[src/rtl/square_channel.sv]
// square_channel: duty-cycle square-wave tone channel with length counter and volume envelope.
module square_channel #(
  parameter int PERIOD_W = 11,
  parameter int LEN_W    = 6
) (
  input  logic                clk,
  input  logic                reset,
  input  logic                trigger,
  input  logic [PERIOD_W-1:0] period,
  input  logic [1:0]          duty,
  input  logic [LEN_W-1:0]    length_load,
  input  logic                length_en,
  input  logic [3:0]          vol_init,
  input  logic                env_dir,
  input  logic [2:0]          env_pace,
  input  logic                frame_tick,
  input  logic                env_tick,
  output logic [7:0]          chl_out,
  output logic                active
);
  logic                r_active;
  logic [PERIOD_W-1:0] r_timer;
  logic [2:0]          r_step;
  logic [LEN_W:0]      r_len;
  logic [3:0]          r_vol;
  logic [2:0]          r_env_cnt;
  logic [7:0]          r_out;
  logic                w_high;
  logic [3:0]          w_vol_next;
  logic [LEN_W:0]      w_len_load;
  logic [LEN_W:0]      w_len_one;
  always_comb begin
    w_high = duty == 2'b00 ? r_step == 3'd7 :
             duty == 2'b01 ? r_step[2:1] == 2'b11 :
             duty == 2'b10 ? r_step[2] : r_step < 3'd6;
    w_vol_next = env_dir ? (r_vol == 4'd15 ? r_vol : r_vol + 4'd1)
                         : (r_vol == 4'd0 ? r_vol : r_vol - 4'd1);
    w_len_one  = {{LEN_W{1'b0}}, 1'b1};
    w_len_load = {1'b1, {LEN_W{1'b0}}} - {1'b0, length_load};
  end
  always_ff @(posedge clk) begin
    if (reset) begin
      r_active  <= 1'b0;
      r_timer   <= '0;
      r_step    <= '0;
      r_len     <= '0;
      r_vol     <= '0;
      r_env_cnt <= '0;
      r_out     <= 8'h00;
    end else begin
      r_out <= (r_active && w_high) ? {r_vol, r_vol} : 8'h00;
      if (trigger) begin
        r_timer   <= period;
        r_step    <= '0;
        r_len     <= w_len_load;
        r_vol     <= vol_init;
        r_env_cnt <= env_pace;
        r_active  <= (vol_init != 4'd0) || env_dir;
      end else if (r_active) begin
        if (r_timer == '0) begin
          r_timer <= period;
          r_step  <= r_step + 3'd1;
        end else begin
          r_timer <= r_timer - PERIOD_W'(1);
        end
        if (frame_tick && length_en) begin
          r_len <= r_len - w_len_one;
          if (r_len == w_len_one) r_active <= 1'b0;
        end
        // A counter left at 0 by a pace-0 trigger wraps through 7 until its next reload.
        if (env_tick && env_pace != 3'd0) begin
          if (r_env_cnt == 3'd1) begin
            r_env_cnt <= env_pace;
            r_vol     <= w_vol_next;
          end else begin
            r_env_cnt <= r_env_cnt - 3'd1;
          end
        end
      end
    end
  end
  assign chl_out = r_out;
  assign active  = r_active;
endmodule
[config.mk]
export PLATFORM = ihp-sg13g2
export DESIGN_NAME = square_channel
export DESIGN_NICKNAME = d
export VERILOG_FILES = /design/src/rtl/square_channel.sv
export SDC_FILE = /design/constraint.sdc
export NUM_CORES = 1
export LEC_CHECK = 0
export BUFFER_PORTS_ARGS = -buffer_cell sg13g2_buf_2
export CAP_MARGIN = 5
export CORE_UTILIZATION = 51
export CTS_CLUSTER_SIZE = 8
export DETAILED_ROUTE_END_ITERATION = 6
export HOLD_SLACK_MARGIN = 0.02
export MAX_ROUTING_LAYER = Metal4
export PLACE_DENSITY_LB_ADDON = 0.3
export RECOVER_POWER = 50
export REMOVE_ABC_BUFFERS = 1
export SLEW_MARGIN = 5
export SYNTH_ARGS = -nofsm -noshare
export SYNTH_HDL_FRONTEND = slang
export SYNTH_SLANG_ARGS = --single-unit
[constraint.sdc]
create_clock -name clk -period 1.1 [get_ports clk]
set_input_delay 0.055 -clock clk [delete_from_list [all_inputs] [get_ports clk]]
set_output_delay 0.055 -clock clk [all_outputs]
set_load 0.01 [all_outputs]
==> results by group, run 1 <==
Worst setup path
  – Critical path required time: 1180 ps
  – WP buf/inv: 3
  – R2R depth: 6
  – Crit path DAT: ~1200 ps
  – Max Fanout on Critical Path: 6
  – CP cell instances: dlygate4sd3_1 -> buf_1 -> buf_1 -> nor2_1 -> nand4_1 -> o21ai_1
  – Flop2flop setup slack: 30 ps
  – Critical Path Sink Type: flop
  – Critical Path Source Type: primary input
  – Crit path top cell by count: buf_1
  – Top delay family on crit path: buffers and inverters
  – Worst R2R Start: r_timer[0]$_SDFFE_PP0P_
  – Crit path max-delay cell type: dlygate4sd3_1
  – Slowest stage delay, CP: 360 ps
  – CP Class: primary input to flop
  – Reg-to-Reg End: r_timer[10]$_SDFFE_PP0P_

Route
  – Initial DRC count: around 100
  – Routed Antenna Nets: 0
  – 1st-pass router iterations: 4
  – Via count: 2,022
  – Residual DRC count: 0
  – WL final: 7300 um
  – Routed len/inst: 19.9 um
  – Via/cell ratio: 5.51

Power and ir drop
  – Sw power: slightly below 0.6 mW
  – Sw Ratio: between 20 and 25%
  – Clock power share: 21.8%
  – Power, Total: 2.83 mW
  – Power share of the combinational group: 15.8%
  – Sequential power share: 62.4%
  – Worst ir drop on vdd: 13,500 uV
  – Leak pwr: about 160 nW
  – Power per cell area: 588 mW/mm2
  – P_int: 2.25 mW

Floorplan
  – # rows: 22
  – Core Box Area: 0.00703 mm2
  – I/O pins: 42
  – Die height: 120 um
  – Initial Utilization: 52.4%
  – Tap cells: 0
  – Die area: 0.0144 mm2
  – Die width: 120 um

Hold path
  – Hold Crit Class: primary input to flop
  – Worst Min Path Start: vol_init[3]
  – WHS Endpoint: r_vol[3]$_SDFFE_PP0P_
  – Cells on Worst Hold Path: 3

STA
  – RSZ-0062 raised after global routing: yes
  – Setup TNS: 0 ps
  – F_max: 927 MHz
  – Max-fanout violation count: 0
  – Max_slew headroom: approximately nine tenths
  – # setup viols final: 0
  – Final Hold Vio Count: 0
  – Max Slew Vio Count: 0
  – Min Tclk post-route: 1080 ps
  – Worst Tran Pin Value: 241 ps
  – Period utilisation layout: 98.1%
  – Skew final: 7.76 ps

Synthesis
  – Synth top area share: 43.9%
  – Flops & latches, synth: 33
  – Most numerous cell in the Yosys netlist: dfrbpq_1
  – Syn. warnings: 1
  – Mapped Cells: 244
  – Top cell type by total area after synthesis: dfrbpq_1
  – Sequential share of the synthesized area: 43.9%
  – Avg Inst Size Synth: 15.1 um2
  – Synth Cell Area: 0.00368 mm2
  – Prevailing post-synth register cell: dfrbpq_1
  – Synth unique cells: 29
  – Synth area leaders: dfrbpq_1, o21ai_1, a21oi_1
  – Commonest cells in the netlist: dfrbpq_1, o21ai_1, a21oi_1, nand3_1, buf_1

Global route
  – GRT Total Usage: 9.79%
  – Antenna violations before repair: 0
  – Total gr overflow: 0
  – Vias in the first global route: 2,047
  – Global-route wire length before repair: 11,300 um
  – Largest net degree at the start of global routing: 9

Layout
  – Post-route cell area: 0.00481 mm2
  – Area Overhead vs Synth: 30.6%
  – Final nets: just under 400
  – Fin cells: between 300 and 400
  – Share of post-route cells with drive strength above 1: 18.0%
  – Fill cells: roughly 370
  – N_diodes: 0

Placed design
  – Dpl cell area: 0.00441 mm2
  – DP HPWL: 5540 um
  – Dpl cells: 333
  – GP Congestion: 0.606
  – Number of I/O port buffers: 41

CTS
  – TritonCTS buffer count: 9
  – CTS H-tree depth: 3
  – CTS Buffer Depth: 2
  – TritonCTS Sinks: 33
  – Skew-Pair Late Insertion Delay: 220 ps
  – Reg clk slew, reported paths: around 40 ps
  – Root buffer cell: buf_4
  – TritonCTS clock tree: done

Flow run
  – Max Cap Viol: 0

Outcome
  – Status: completed
through the flow:
stage | hold slack [ps] | setup WS, ps | utilization [%]
after floorplan | 108 | -2.52 | -
after global placement | 227 | 16.9 | 62.7
after detailed placement | 230 | 14.9 | 62.7
after CTS | 28.4 | 3.18 | 66.3
after global routing | 27.4 | -47.2 | 68.4
final | 40.2 | 21.4 | 68.4
sequential cells by signal, summed over array words and instances, names as in the netlist:
register and flops:
active 1, r_timer 11, r_env_cnt 3, r_len 7, r_vol 4, r_step 3, chl_out 4
cell type report:
| class | instances | area, um2 | area share (%) |
|---|---|---|---|
| clock buffer | 9 | 131 | 2.72 |
| clock inverter | 7 | 38.1 | 0.792 |
| inverter | 9 | 49.0 | 1.02 |
| multi-input combinational | 187 | 1960 | 40.8 |
| sequential | 33 | 1620 | 33.8 |
| tie | 33 | 240 | 4.98 |
| timing repair buffer | 89 | 766 | 15.9 |
cell usage in the layout (no fill, tap or decap), drive strengths merged, types with 9 or more instances in the layout:
master   n
inv     16
o21ai   23
buf     93
nand3   20
tiehi   33
nor2    12
a21oi   21
nand2b   9
nor2b    9
nor4    11
xor2     9
nand2   13
and2    11
xnor2   10
dfrbpq  33
cells by family after synthesis:
| group | count (synthesis) | share of synthesized area [%] |
|---|---|---|
| mux | 1 | 0.493 |
| xor+xnor | 19 | 7.49 |
| other cells | 1 | 0.197 |
| flops | 33 | 43.9 |
| simple gates | 111 | 28.7 |
| buf+inv | 23 | 4.09 |
| compound gates | 56 | 15.1 |
worst register-to-register path: cells and delay by family, from the launching register on:
family	cells	stage delay, ps
flops	1	190
simple gates	3	500
buf+inv	1	70
compound gates	2	170
how the worst max path moves through the flow:
stage | start | end | slack (ps) | depth (start not counted)
2_1_floorplan | active$_SDFF_PP0_ | r_len[6]$_SDFFE_PP0P_ | -3 | 5
3_3_place_gp | r_timer[10]$_SDFFE_PP0P_ | r_timer[10]$_SDFFE_PP0P_ | 20 | 5
3_5_place_dp | r_timer[10]$_SDFFE_PP0P_ | r_step[2]$_SDFFE_PP0P_ | 10 | 5
4_1_cts | r_timer[10]$_SDFFE_PP0P_ | r_timer[10]$_SDFFE_PP0P_ | 3 | 5
5_1_grt | r_timer[2]$_SDFFE_PP0P_ | r_timer[9]$_SDFFE_PP0P_ | -50 | 5
6_report | reset | r_timer[8]$_SDFFE_PP0P_ | 20 | 6
power groups by stage:
| stage | logic, mW | clock network, mW | registers [mW] |
|---|---|---|---|
| 5_1_grt | 0.493 | 0.687 | 1.77 |
| 6_report | 0.447 | 0.617 | 1.76 |
| 3_5_place_dp | 0.382 | 0 | 1.77 |
| 2_1_floorplan | 0.219 | 0 | 1.78 |
| 3_3_place_gp | 0.375 | 0 | 1.77 |
| 4_1_cts | 0.395 | 0.632 | 1.76 |
metal layers:
layer	GRT usage, %	up-vias	wire [um]
Metal1	-	1099	-
Metal2	18.1	859	3970
Metal4	0	0	252
Metal3	10.9	64	3080
Metal5	-	-	0
repair_timing:
action | 4_1_cts | 5_1_grt
resized for setup | 0 | 19
setup buffers | 0 | 13
endpoints found under the setup margin | 0 | 22
hold buffers | 5 | 0
hold endpoints to repair | 5 | 0
Note: power is estimated with default switching activity, not from simulation.
==> inputs of run 2 (changes only) <==
--- a/config.mk
+++ b/config.mk
@@ -7,7 +7,7 @@
 export LEC_CHECK = 0
 export BUFFER_PORTS_ARGS = -buffer_cell sg13g2_buf_2
 export CAP_MARGIN = 5
-export CORE_UTILIZATION = 51
+export CORE_UTILIZATION = 60
 export CTS_CLUSTER_SIZE = 8
 export DETAILED_ROUTE_END_ITERATION = 6
 export HOLD_SLACK_MARGIN = 0.02
==> constraint.sdc (replaced) <==
create_clock -name clk -period 1.3 [get_ports clk]
set_input_delay 0.065 -clock clk [delete_from_list [all_inputs] [get_ports clk]]
set_output_delay 0.065 -clock clk [all_outputs]
set_load 0.01 [all_outputs]
==> results by group, run 2 (synthesized netlist as in run 1, its figures left out) <==
Outcome
  – Status: completed

STA
  – # setup viols final: 0
  – Worst Tran Pin Value: 274 ps
  – Skew final: 3.90 ps
  – RSZ-0062 raised after global routing: no
  – Max-fanout violation count: 0
  – Final Hold Vio Count: 0
  – Max_slew headroom: 89.1%
  – Min Tclk post-route: ~1200 ps
  – Setup TNS: 0 ps
  – F_max: roughly 820 MHz
  – Max Slew Vio Count: 0
  – Period utilisation layout: 93.4%

Layout
  – Final nets: 365
  – Fin cells: 337
  – N_diodes: 0
  – Area Overhead vs Synth: 22.5%
  – Largest regs: r_timer (11), r_len (7)
  – Most frequent cells in the layout: dfrbpq_1, tiehi, buf_2, o21ai_1, buf_1
  – Biggest register: r_timer
  – Max reg flops: 11
  – Share of post-route cells with drive strength above 1: around an eighth

Worst setup path
  – Max Fanout on Critical Path: 5
  – Reg-to-Reg End: r_timer[4]$_SDFFE_PP0P_
  – CP Class: flop to flop
  – R2R depth: 5
  – Critical Path Sink Type: flop
  – Crit path DAT: 1310 ps
  – Critical Path Source Type: flop
  – Worst R2R Start: r_timer[7]$_SDFFE_PP0P_
  – Critical path required time: ~1400 ps
  – Flop2flop setup slack: between 80 and 90 ps

Global route
  – Largest net degree at the start of global routing: 9
  – Vias in the first global route: 1,951
  – GRT Total Usage: 11.2%
  – Total gr overflow: 0
  – Global-route wire length before repair: 11,200 um
  – Antenna violations before repair: 0

Floorplan
  – Die width: 113 um
  – Core Box Area: 0.00588 mm2
  – Die height: 113 um
  – Tap cells: 0
  – Initial Utilization: 62.6%
  – Die area: 0.0128 mm2
  – # rows: 20
  – I/O pins: 42

CTS
  – Reg clk slew, reported paths: 40 ps
  – CTS Buffer Depth: 2
  – TritonCTS Sinks: 33
  – Root buffer cell: buf_4
  – TritonCTS buffer count: 9
  – TritonCTS clock tree: done
  – Skew-Pair Late Insertion Delay: around 220 ps
  – CTS H-tree depth: 3

Route
  – Initial DRC count: 97
  – Via/cell ratio: 5.71
  – 1st-pass router iterations: 4
  – Via count: ~1,900
  – Routed Antenna Nets: 0
  – WL final: 7000 um
  – Routed len/inst: slightly above 20 um
  – Residual DRC count: 0

Power and ir drop
  – Worst ir drop on vdd: 4280 uV
  – Leak pwr: 107 nW
  – Power per cell area: 518 mW/mm2

Hold path
  – Hold Crit Class: primary input to flop
  – Worst Min Path Start: period[2]
  – Cells on Worst Hold Path: 3
  – WHS Endpoint: r_timer[2]$_SDFFE_PP0P_

Placed design
  – Dpl cells: around 320
  – Number of I/O port buffers: just over 40
  – DP HPWL: 5410 um
  – GP Congestion: between 0.6 and 0.7

Flow run
  – Max Cap Viol: 0
## run 2: repair_timing
item / 4_1_cts / 5_1_grt
setup buffers: 0 / 1
endpoints found under the setup margin: 0 / 1
hold buffers: 5 / 0
endpoints found under the hold margin: 5 / 0
gates resized for setup: 0 / 0
## run 2: report_power, final
group | switching (mW) | total, mW | internal (mW)
Clock | 0.259 | 0.529 | 0.269
Sequential | 0.0470 | 1.50 | 1.45
Combinational | 0.169 | 0.308 | 0.139
## run 2: how the worst max path moves through the flow
| stage | startpoint | endpoint | slack (ps) | depth (start not counted) |
|---|---|---|---|---|
| after floorplan | active$_SDFF_PP0_ | r_len[6]$_SDFFE_PP0P_ | 200 | 5 |
| after global placement | r_timer[7]$_SDFFE_PP0P_ | r_step[2]$_SDFFE_PP0P_ | 190 | 5 |
| after detailed placement | r_timer[3]$_SDFFE_PP0P_ | r_timer[9]$_SDFFE_PP0P_ | 130 | 5 |
| after CTS | r_timer[3]$_SDFFE_PP0P_ | r_timer[9]$_SDFFE_PP0P_ | 120 | 5 |
| after global routing | r_timer[0]$_SDFFE_PP0P_ | r_timer[9]$_SDFFE_PP0P_ | 5 | 5 |
| final | r_timer[7]$_SDFFE_PP0P_ | r_timer[4]$_SDFFE_PP0P_ | 90 | 5 |
## run 2: layer usage
metal / GRT usage, % / up-vias / wire length [um]
Metal1: - / 1036 / -
Metal3: 13.0 / 53 / 3070
Metal2: 19.9 / 834 / 3760
Metal4: 0 / 0 / 177
Metal5: - / - / 0
## run 2: layout make-up
type,count,area [um2]
Multi-Input combinational cell,187,1910
Sequential cell,33,1620
Fill cell,271,1370
Timing Repair Buffer,59,530
Tie cell,33,240
Clock buffer,9,131
Inverter,9,49.0
Clock inverter,7,38.1
## run 2: critical path, stage by stage, from the launching register on
cell and delay, ps:
dfrbpq_1 220, nor4_2 250, nand3_1 230, and2_1 180, a22oi_1 110, a21oi_1 100
## run 2: through the flow
stage	util [%]	setup slack (ps)	power [mW]	hold WS, ps	instance area (um2)
after CTS	76.9	123	2.34	29.3	4520
final	76.7	85.8	2.34	40.6	4510
after global routing	76.7	4.76	2.44	22.7	4510
after floorplan	-	197	1.69	118	3810
after detailed placement	72.7	132	1.80	244	4270
after global placement	72.7	188	1.79	235	4270
==> inputs of run 3 (changes only) <==
--- a/config.mk
+++ b/config.mk
@@ -7,7 +7,7 @@
 export LEC_CHECK = 0
 export BUFFER_PORTS_ARGS = -buffer_cell sg13g2_buf_2
 export CAP_MARGIN = 5
-export CORE_UTILIZATION = 60
+export CORE_UTILIZATION = 56
 export CTS_CLUSTER_SIZE = 8
 export DETAILED_ROUTE_END_ITERATION = 6
 export HOLD_SLACK_MARGIN = 0.02
==> constraint.sdc (replaced) <==
create_clock -name clk -period 1.2 [get_ports clk]
set_input_delay 0.06 -clock clk [delete_from_list [all_inputs] [get_ports clk]]
set_output_delay 0.06 -clock clk [all_outputs]
set_load 0.01 [all_outputs]
==> results by group, run 3 (synthesized netlist as in run 1, its figures left out) <==
Outcome
  – Status: completed

Hold path
  – Worst Min Path Start: period[2]
  – Cells on Worst Hold Path: 3
  – Hold Crit Class: primary input to flop

Route
  – Via/cell ratio: 5.57
  – Via count: 1,943
  – Routed len/inst: 20.6 um
  – Metal3 WL: 2970 um
  – 1st-pass router iterations: 4
  – Routed Antenna Nets: 0
  – WL Metal4: 151 um
  – Initial DRC count: 121
  – Residual DRC count: 0
  – WL final: 7180 um
  – Wl on Metal2: 4060 um

Floorplan
  – Tap cells: 0
  – I/O pins: 42
  – Core Box Area: 0.00640 mm2
  – Die height: approximately 120 um
  – # rows: 21
  – Die width: ~120 um
  – Die area: between 0.01 and 0.015 mm2
  – Initial Utilization: 57.5%

CTS
  – CTS Buffer Depth: 2
  – TritonCTS buffer count: 9
  – TritonCTS clock tree: done
  – Reg clk slew, reported paths: 40 ps
  – TritonCTS Sinks: 33
  – Skew-Pair Late Insertion Delay: 220 ps
  – Root buffer cell: buf_4
  – CTS H-tree depth: 3

Layout
  – Largest regs: r_timer (11), r_len (7)
  – Final nets: 377
  – Biggest register: r_timer
  – Multi-input gate area in the final layout: 0.00193 mm2
  – Finished Core Util: just over 70%
  – Max reg flops: 11
  – Most frequent cells in the layout: buf_1, tiehi, buf_2, dfrbpq_1, o21ai_1
  – Share of post-route cells with drive strength above 1: 14.6%
  – N_diodes: 0
  – Fill cells: ~310
  – Flip-flop and latch area: 0.00163 mm2
  – Post-route cell area: 0.00463 mm2
  – Area Overhead vs Synth: 25.7%
  – Commonest non-fill, non-tap cell in the layout: buf_1

Placed design
  – Dpl cell area: roughly 0.0043 mm2
  – Dpl ws: approximately 38 ps
  – DP HPWL: approximately 5500 um
  – Number of I/O port buffers: 41
  – GP Congestion: 0.624

Worst setup path
  – Max Fanout on Critical Path: 5
  – Source of the critical timing path: r_timer[5]$_SDFFE_PP0P_
  – Crit path DAT: 1250 ps
  – CP Class: flop to flop
  – Critical Path Source Type: flop
  – R2R depth: 5
  – Critical path required time: 1280 ps
  – Worst R2R Start: r_timer[5]$_SDFFE_PP0P_
  – Critical Path Sink Type: flop

Global route
  – Largest net degree at the start of global routing: 9
  – Global-route wire length before repair: 11,700 um
  – Antenna violations before repair: 0
  – Total gr overflow: 0
  – Vias in the first global route: 1,963
  – GRT Total Usage: 10.7%

STA
  – Max_slew headroom: 89.2%
  – Worst Tran Pin Value: 271 ps
  – Period utilisation layout: 96.9%
  – Skew final: 4.74 ps
  – # setup viols final: 0
  – Setup WS post-layout: 37.6 ps
  – Min Tclk post-route: 1160 ps
  – Max Slew Vio Count: 0
  – RSZ-0062 raised after global routing: yes
  – Final Hold Vio Count: 0
  – F_max: 860 MHz
  – Max-fanout violation count: 0

Power and ir drop
  – Power per cell area: 551 mW/mm2
  – Worst ir drop on vdd: 9270 uV
  – Leak pwr: about 130 nW

Flow run
  – Max Cap Viol: 0
run 3: cell count changes in the layout (fill, tap and decap cells not counted):
cell / delta
and2_1: -1
nor4_1: -1
and2_2: +1
nor3_2: +1
dfrbpq_2: +5
dfrbpq_1: -5
buf_1: +12
nor4_2: +1
nor3_1: -1
run 3: layout make-up:
cell class	instances	share of cell area, %
clock buffers	9	2.82
tie cells	33	5.18
repair buffers	71	13.3
inverters	9	1.06
clock inverters	7	0.824
multi-input cells	187	41.6
flip-flops and latches	33	35.1
run 3: worst paths after layout:
| check | to | slack [ps] |
|---|---|---|
| worst min-delay path | r_timer[2]$_SDFFE_PP0P_ | 40 |
| worst min register to register | chl_out[3]$_SDFF_PP0_ | 300 |
| worst max register to register | r_timer[9]$_SDFFE_PP0P_ | 40 |
| worst max-delay path | r_timer[9]$_SDFFE_PP0P_ | 40 |
run 3: metal layers:
| metal | global-route usage (%) | vias to the layer above | share of wire (%) |
|---|---|---|---|
| Metal1 | - | 1066 | - |
| Metal2 | 20.7 | 847 | 57 |
| Metal3 | 11.2 | 30 | 41 |
| Metal4 | 0 | 0 | 2.1 |
| Metal5 | - | - | 0 |
run 3: per-stage QoR:
stage	cells	hold slack, ps	power [mW]	setup TNS (ps)
2_1_floorplan	262	113	1.83	0
3_3_place_gp	325	231	1.96	0
3_5_place_dp	325	237	1.97	0
4_1_cts	346	31.6	2.55	0
5_1_grt	349	21.4	2.67	-22.4
6_report	349	41.7	2.55	0
run 3: what timing repair did:
item                                   CTS  global route
gates resized for setup                  0             8
setup buffers                            0             3
setup endpoints to repair                0            12
endpoints found under the hold margin    5             0
hold buffers                             5             0
run 3: worst max-delay path: stages (launching register included):
cell and delay, ps:
dfrbpq_2 190, nor4_2 220, nand3_1 180, or3_1 210, xor2_1 110, a221oi_1 120
run 3: power breakdown:
group | internal, mW | total (mW) | switching, mW
Combinational | 0.165 | 0.362 | 0.197
Sequential | 1.58 | 1.62 | 0.0450
Clock | 0.292 | 0.565 | 0.273
Total | 2.03 | 2.55 | 0.515
